## src/rtl/neuron_layer_pkg.sv

```systemverilog
// Shared types and defaults for the ping-pong activation buffer between
// fully-connected layers.
package neuron_layer_pkg;

    localparam int NEURON_SIZE     = 16;
    localparam int NEURON_LAYER_SZ = 84;

    typedef logic signed [NEURON_SIZE-1:0] neuron_t;

    // Clamp negative fixed-point values to zero; non-negative values pass unchanged.
    function automatic neuron_t relu(input neuron_t v);
        return v[NEURON_SIZE-1] ? neuron_t'(0) : v;
    endfunction

endpackage

```

## src/rtl/neuron_bank.sv

```systemverilog
// One layer's worth of neuron registers: single write port addressed by index,
// every element visible in parallel on the read side.
module neuron_bank #(
    parameter int SIZE     = 16,
    parameter int LAYER_SZ = 84,
    parameter int ADDR_W   = $clog2(LAYER_SZ)
) (
    input  logic                     clk,
    input  logic                     reset,
    input  logic                     we,
    input  logic [ADDR_W-1:0]        wr_idx,
    input  logic [SIZE-1:0]          wr_data,
    output logic [LAYER_SZ*SIZE-1:0] rd_values
);

    logic [SIZE-1:0] mem [LAYER_SZ];

    // Register array: cleared on reset, one element written per enabled cycle.
    always_ff @(posedge clk) begin
        if (reset) begin
            for (int i = 0; i < LAYER_SZ; i++) begin
                mem[i] <= '0;
            end
        end else if (we) begin
            mem[wr_idx] <= wr_data;
        end
    end

    // Flatten the array so element 0 sits in the least significant slice.
    for (genvar g = 0; g < LAYER_SZ; g++) begin : g_rd
        assign rd_values[g*SIZE +: SIZE] = mem[g];
    end

endmodule

```

## src/rtl/neuron_layer_buffer.sv

```systemverilog
// Double-buffered activation store. The upstream layer fills the write bank
// one value per cycle in index order (valid/ready: a value transfers on a
// clock edge where in_valid and in_ready are both high, in_ready depends only
// on buffer state, never on in_valid). The downstream layer reads the other,
// completed bank in parallel and releases it with consume.
module neuron_layer_buffer
    import neuron_layer_pkg::*;
#(
    parameter  int SIZE     = NEURON_SIZE,
    parameter  int LAYER_SZ = NEURON_LAYER_SZ,
    parameter  int RELU     = 0,
    localparam int ADDR_W   = $clog2(LAYER_SZ)
) (
    input  logic                     clk,
    input  logic                     reset,
    input  logic                     in_valid,
    output logic                     in_ready,
    input  logic [SIZE-1:0]          in_value,
    input  logic                     flush,
    input  logic                     consume,
    output logic                     o_valid,
    output logic [LAYER_SZ*SIZE-1:0] o_values,
    output logic [ADDR_W:0]          o_fill,
    output logic                     o_err
);

    localparam logic [ADDR_W:0] LAST_IDX = (ADDR_W+1)'(LAYER_SZ - 1);
    localparam logic [ADDR_W:0] IDX_ONE  = (ADDR_W+1)'(1);

    logic [1:0]             full;
    logic [1:0]             full_next;
    logic                   wr_sel;
    logic                   rd_sel;
    logic [ADDR_W:0]        wr_idx;
    logic                   accept;
    logic                   last_accept;
    logic                   do_consume;
    logic [SIZE-1:0]        wr_data;
    logic [1:0]             bank_we;
    logic [LAYER_SZ*SIZE-1:0] bank_values [2];

    assign in_ready    = !full[wr_sel];
    assign o_valid     = full[rd_sel];
    assign o_fill      = wr_idx;
    // A flush in the same cycle wins: the offered value is dropped.
    assign accept      = in_valid && in_ready && !flush;
    assign last_accept = accept && (wr_idx == LAST_IDX);
    assign do_consume  = consume && o_valid;
    assign bank_we     = {accept && wr_sel, accept && !wr_sel};
    assign o_values    = bank_values[rd_sel];

    // Optional ReLU on the write path; the package helper covers the default width.
    if (RELU != 0 && SIZE == NEURON_SIZE) begin : g_relu_pkg
        assign wr_data = relu(in_value);
    end else if (RELU != 0) begin : g_relu_wide
        assign wr_data = in_value[SIZE-1] ? '0 : in_value;
    end else begin : g_relu_off
        assign wr_data = in_value;
    end

    // Full flags: a completed fill and a consume never hit the same bank, so both apply.
    always_comb begin
        full_next = full;
        if (last_accept) full_next[wr_sel] = 1'b1;
        if (do_consume)  full_next[rd_sel] = 1'b0;
    end

    // Control registers: flags, bank selects, fill index and sticky error.
    always_ff @(posedge clk) begin
        if (reset) begin
            full   <= 2'b00;
            wr_sel <= 1'b0;
            rd_sel <= 1'b0;
            wr_idx <= '0;
            o_err  <= 1'b0;
        end else begin
            full <= full_next;
            if (flush) begin
                wr_idx <= '0;
            end else if (last_accept) begin
                wr_idx <= '0;
                wr_sel <= !wr_sel;
            end else if (accept) begin
                wr_idx <= wr_idx + IDX_ONE;
            end
            if (do_consume) rd_sel <= !rd_sel;
            if (consume && !o_valid) o_err <= 1'b1;
        end
    end

    for (genvar b = 0; b < 2; b++) begin : g_bank
        neuron_bank #(
            .SIZE     (SIZE),
            .LAYER_SZ (LAYER_SZ),
            .ADDR_W   (ADDR_W)
        ) u_bank (
            .clk       (clk),
            .reset     (reset),
            .we        (bank_we[b]),
            .wr_idx    (wr_idx[ADDR_W-1:0]),
            .wr_data   (wr_data),
            .rd_values (bank_values[b])
        );
    end

endmodule

```

## config.mk

```make
export PLATFORM = asap7
export DESIGN_NAME = neuron_layer_buffer
export DESIGN_NICKNAME = d
export VERILOG_FILES = /design/src/rtl/neuron_layer_pkg.sv /design/src/rtl/neuron_bank.sv /design/src/rtl/neuron_layer_buffer.sv
export SDC_FILE = /design/constraint.sdc
export NUM_CORES = 2
export LEC_CHECK = 0
export BUFFER_PORTS_ARGS = -buffer_cell BUFx4_ASAP7_75t_R
export CAP_MARGIN = 5
export CELL_PAD_IN_SITES_DETAIL_PLACEMENT = 0
export CELL_PAD_IN_SITES_GLOBAL_PLACEMENT = 1
export CORE_UTILIZATION = 49
export CORNER = BC
export DETAILED_ROUTE_END_ITERATION = 10
export PLACE_DENSITY_LB_ADDON = 0.12
export SETUP_SLACK_MARGIN = 2.0
export SYNTH_ARGS = -nofsm -noshare
export SYNTH_HDL_FRONTEND = slang
export SYNTH_SLANG_ARGS = --single-unit
```

## constraint.sdc

```tcl
# times in ps, capacitances in fF
create_clock -name clk -period 300 [get_ports clk]
set_input_delay 45 -clock clk [delete_from_list [all_inputs] [get_ports clk]]
set_output_delay 45 -clock clk [all_outputs]
set_load 0.5 [all_outputs]
```

## After elaboration in Yosys (flattened, before gate mapping)

Memory sizes are Yosys's and may differ from the RTL's.
Cells that the tools add are included.

- Add/subtract/negate cells: 1
- Shifts and indexed selects: 0
- Multiply operators: 0
- Mux-type cells: 27
- Reduce and logical (&&, ||, !) cells: 18
- Bitwise logic cells: 5
- Div/mod/pow operators: 0
- Eq/ne operators: 1
- $lt $le $gt $ge: 5

Operators with widths:

| cell | count |
|---|---|
| $mux 1344 | 3 |
| $mux 16 | 2 |
| $reduce_or 16->1 | 2 |
| $mux 1 | 16 |
| $mux 7 | 2 |
| $logic_and 1x1->1 | 9 |
| $add 8x1->8 const B | 1 |
| $eq 8x7->1 const B | 1 |
| $logic_not 1->1 | 5 |
| $lt 1x2->1 const B | 2 |
| $mux 2 | 2 |
| $reduce_or 3->1 | 1 |
| $and 2x2->2 | 1 |
| $demux 1 s1 | 2 |
| $ge 1x1->1 const B | 2 |
| $ge 2x2->1 const B | 1 |
| $not 1->2 | 1 |
| $not 2->2 | 1 |
| $or 2x2->2 | 1 |
| $reduce_and 2->1 | 1 |
| $not 1->1 | 1 |

- Register bits after elaboration: 13
- ROM bits: 0
- Bits in writable memories: 2688
- Logic and storage cells: 64
- Bits in latches: 0
- Memories: 2

Memory list:

| memory | words | width | rd ports | clocked after memory_dff | wr ports | RTL line | RTL |
|---|---|---|---|---|---|---|---|
| g_bank[0].u_bank.mem | 84 | 16 | 84 | 0 | 84 | neuron_bank.sv:16 | `logic [SIZE-1:0] mem [LAYER_SZ];` |
| g_bank[1].u_bank.mem | 84 | 16 | 84 | 0 | 84 | neuron_bank.sv:16 |  |

## Depth between registers and ports, before layout

- Depth in word-level cells: 11
- Mapped depth: 10

## Hierarchy

Synthesis repeated with hierarchy kept, for this count alone.

- Cells, all modules: 17997
- Area, all modules: 2045.414 sq um

Modules (own cells, without submodules):

| module | cells each | times used | seq. area each (sq um) | area each (sq um) |
|---|---|---|---|---|
| neuron_bank | 7465 | 2 | 391.910 | 889.365 |
| neuron_layer_buffer | 3067 | 1 | 3.791 | 266.683 |

## Worst setup path after synthesis

Ideal clock, no wire load.

- Path kind: input-to-reg
- Start: in reset
- End: mem g_bank[0].u_bank.mem[30][2]
- Stages: 9
- Setup time: 15.1 ps
- Buffers on the path: 4
- Path slack: 64.7 ps
- Arrival: 220.2 ps
- Required time: 284.9 ps
- Path through: BUFx6f -> OR2x2 -> OR4x1 -> BUFx3 -> OR3x1 -> BUFx2 -> BUFx3 -> OAI21x1 -> OA21x2

RTL lines:

| item | RTL line | RTL |
|---|---|---|
| start, declared | neuron_layer_buffer.sv:15 | `input logic reset,` |
| end, declared | neuron_bank.sv:16 |  |

## Worst setup path after layout

- Start: reg rd_sel
- End: out o_values[1093]

- Cells in the longest elaborated chain, start to end: 4

Ends and longest elaborated chain:

| item | RTL line | RTL |
|---|---|---|
| start, declared | neuron_layer_buffer.sv:33 | `logic rd_sel;` |
| start signal, assigned | neuron_layer_buffer.sv:86 | `if (do_consume) rd_sel <= !rd_sel;` |
| $not 1->2 (implied by the code) | neuron_layer_buffer.sv:50 | `assign o_values = bank_values[rd_sel];` |
| $mux 1344 (implied by the code) (3 in a row) | neuron_layer_buffer.sv:50 |  |
| end, declared | neuron_layer_buffer.sv:22 | `output logic [LAYER_SZ*SIZE-1:0] o_values,` |

No other way between the ends. The select of a mux whose other input is x is not followed.

==> run summary <==
Global routing
- overall overflow remaining after global route: 0
- global-route wire length before repair: 74200 um
- aggregate global-route resource usage: 15.4%
- number of global-route vias before repair: 109000
- pin count of the biggest net entering global routing: 94

Finish
- layout overhead on the synthesized area: 12.9%
- fill cell instance count of the final layout: 17900
- sequential cell area: 788 um2
- area of the multi-input gates: 914 um2
- Finished Cell Area: 2060 um2
- count of inserted antenna diode cells: 0
- layout cell share with drive strength beyond 1: 42.7%
- count of nets after finishing: 13500

Routing
- M3 WL: 25600 um
- M4 Routed Length: 6780 um
- number of iterations in the first detailed-routing pass: 4
- via total after detailed routing: 128000
- DRT Wirelength: 53100 um
- average wire per cell in the routed design: 3.72 um
- count of unresolved DRC violations after routing: 0
- residual antenna-violating net count after detailed routing: 0
- number of DRC violations after detailed-routing iteration 0: 2385
- DR vias/cell: 8.94
- wl on M2: 19400 um
- highest layer used for signal routing: M6

Logic synthesis
- number of nets produced by synthesis: 12700
- number of cells produced by synthesis: 12600
- mean instance size in the synthesized netlist: 0.144 um2
- top cells by area, synth: DFFHQNx1, OAI21x1, OA21x2
- most repeated cell in the gate-level netlist after synthesis: DFFHQNx1
- count of state elements after synthesis: 2701
- distinct cell type count of the synthesized netlist: 25
- top cells by instance count after synthesis: DFFHQNx1, OA21x2, OAI21x1, AND2x2, AOI21x1
- Synth area leader: DFFHQNx1
- post-synth top area share: 43.2%
- Main synth FF type: DFFHQNx1
- register area share after synthesis: 43.2%
- synthesized cell area: 1820 um2
- share of flip-flops with an asynchronous set or reset: 0%
- number of warnings issued by yosys: 1

Placement
- Setup Slack @ Placement: 11.1 ps
- count of buffers inserted at the top-level ports: 1375
- instance area at placement: 1950 um2
- routability congestion estimate from global placement: 0.602
- half-perimeter wire length after placement: 37300 um

Clocking
- depth of the CTS H-tree: 4
- cts bufs inserted: 148
- clock root cell: BUFx16f
- number of sinks on the clock net: 2701
- number of buffers between clock root and the deepest sink: 4
- TritonCTS clock tree: done
- clock network latency to the later pin of the worst-skew pair: 99 ps
- clock slew at reported path FFs: 14 ps

STA
- final hold violation count: 0
- achievable frequency: 2680 MHz
- transition time at the pin with the least slew margin: 368 ps
- Setup Viol. Count Final: 1345
- shortest clock period the worst path allows after layout: 374 ps
- Max-slew headroom: -15.1%
- final count of pins violating max slew: 65
- Clock Skew: 9.02 ps
- Final Worst Setup Slack: -73.8 ps
- RSZ-0062 raised after global routing: true
- share of the clock period used by the worst path after layout: 125%

Power
- Internal Dissipation: 21.3 mW
- maximum vdd ir drop: 6.74 mV
- power spent charging and discharging nets: 5.82 mW
- Clock Power Share: 46.5%
- share of total power in sequential cells: 50.0%
- Power Dens Cells: 13200 nW/um2
- switching part of the total power: 21.4%
- LEAKAGE: 1540 nW
- Logic pwr share: 3.5%

Status
- status: finished with violations
- failing checks: slew limit, setup timing

Worst setup path
- peak fanout along the critical path: 41
- Setup crit end kind: output pin
- startpoint type of the worst setup path: flip-flop
- register-to-register path setup slack: 15 ps
- data arrival at the endpoint of the critical path: 329 ps
- critical path data required time: 255 ps
- kind of critical path: flip-flop to output pin
- Worst R2R Start: o_fill[4]$_SDFFE_PP0P_
- Crit. Startpoint: rd_sel$_SDFFE_PP0P_

Floorplanning
- total core area: 3700 um2
- starting density of the core: 49.3%
- Die Wd: 63.0 um
- Ports: 1376
- full die area: 3970 um2
- floorplan die height: 63.0 um
- standard-cell row count: 225

Run
- Max Cap Violations: 0

Hold path
- start point of the worst min-delay path: in_value[2]
- path category of the worst min-delay check: input pin to flip-flop

==> through the flow <==
stage	utilization, %	setup TNS (ps)	hold WS (ps)	power [mW]	instances
floorplan	-	0	43.9	14.7	12600
global placement	52.6	0	44.8	14.9	13800
detailed placement	52.6	0	45.0	15.0	13800
CTS	55.3	-89900	0.331	27.2	14200
global route	55.6	-93254	7.50	27.6	14300
finish	55.6	-69886	16.0	27.2	14300
==> final timing paths <==
kind	to	cells past startpoint
max	o_values[1093]	5
min	g_bank[0].u_bank.mem[42][2]$_SDFFCE_PN0P_	3
max reg2reg	g_bank[0].u_bank.mem[32][12]$_SDFFCE_PN0P_	7
min reg2reg	g_bank[0].u_bank.mem[52][8]$_SDFFCE_PN0P_	2
==> area by class of cell <==
| cell class | instances | area share, % |
|---|---|---|
| clock buffer | 237 | 3.74 |
| clock inverter | 21 | 0.126 |
| inverter | 18 | 0.0503 |
| multi-input combinational | 8320 | 44.4 |
| sequential | 2701 | 38.2 |
| tap | 677 | 0.959 |
| timing repair buffer | 2279 | 12.5 |
| timing repair inverter | 2 | 0.0149 |
==> placed cells by master (no fill, tap or decap), types with 6 or more instances in the layout <==
cell type	Yosys	final
BUFx12	0	20
INVx3	2	12
OA21x2	1891	1891
BUFx6f	49	337
AND4x1	13	13
AND2x2	1362	1277
OAI21x1	1890	1890
BUFx4	6	1329
OR4x1	9	9
BUFx2	1149	97
DFFHQNx1	2701	2700
OR3x1	130	130
AND3x1	50	50
NOR2x1	6	6
BUFx4f	55	90
BUFx16f	0	19
BUFx3	340	391
NOR3x1	801	801
AO21x1	804	804
AND2x4	0	85
NAND2x1	12	12
BUFx24	0	150
INVx1	14	14
AOI21x1	1344	1344
BUFx12f	0	80
==> power groups by stage <==
stage,Sequential (mW),Combinational (mW),Clock (mW)
global placement,14.0,0.909,0
global route,13.6,0.968,13.0
detailed placement,14.0,0.913,0
CTS,13.6,0.938,12.7
floorplan,14.0,0.696,0
finish,13.6,0.939,12.6
==> flip-flops by register name, indices dropped and copies added (netlist names) <==
register	cells
full	2
rd_sel	1
g_bank.u_bank.mem	2688
o_fill	8
wr_sel	1
o_err	1
==> what timing repair did <==
action,in CTS,in global routing
setup buffers,32,20
endpoints found under the hold margin,335,0
pin swaps,17,79
gates resized for setup,189,195
hold buffers,60,0
setup endpoints to repair,1346,1346
gates cloned,29,14
==> worst max-delay path, stage by stage, from the launching register on <==
cell,delay [ps]
DFFHQNx3,51
BUFx12f,18
BUFx16f,18
AND2x4,42
AOI21x1,10
BUFx4,19
==> logic make-up (layout without fill, tap and decap cells) <==
kind of cell | Yosys count | in the layout | synth area share [%]
flip-flops | 2701 | 2701 | 43.2
buffers and inverters | 1617 | 2557 | 7.04
AO/OA/AOI/OAI | 5929 | 5929 | 35.1
XOR/XNOR | 4 | 4 | 0.0352
AND/OR/NAND/NOR | 2387 | 2387 | 14.7
==> layer usage <==
metal	up-vias	track usage (%)
M7	-	0
M6	0	0.0310
M5	12	2.24
M4	1188	5.83
M3	8075	31.0
M2	73200	35.8
M1	45000	-
No activity file was read; power rests on OpenSTA's default activity.
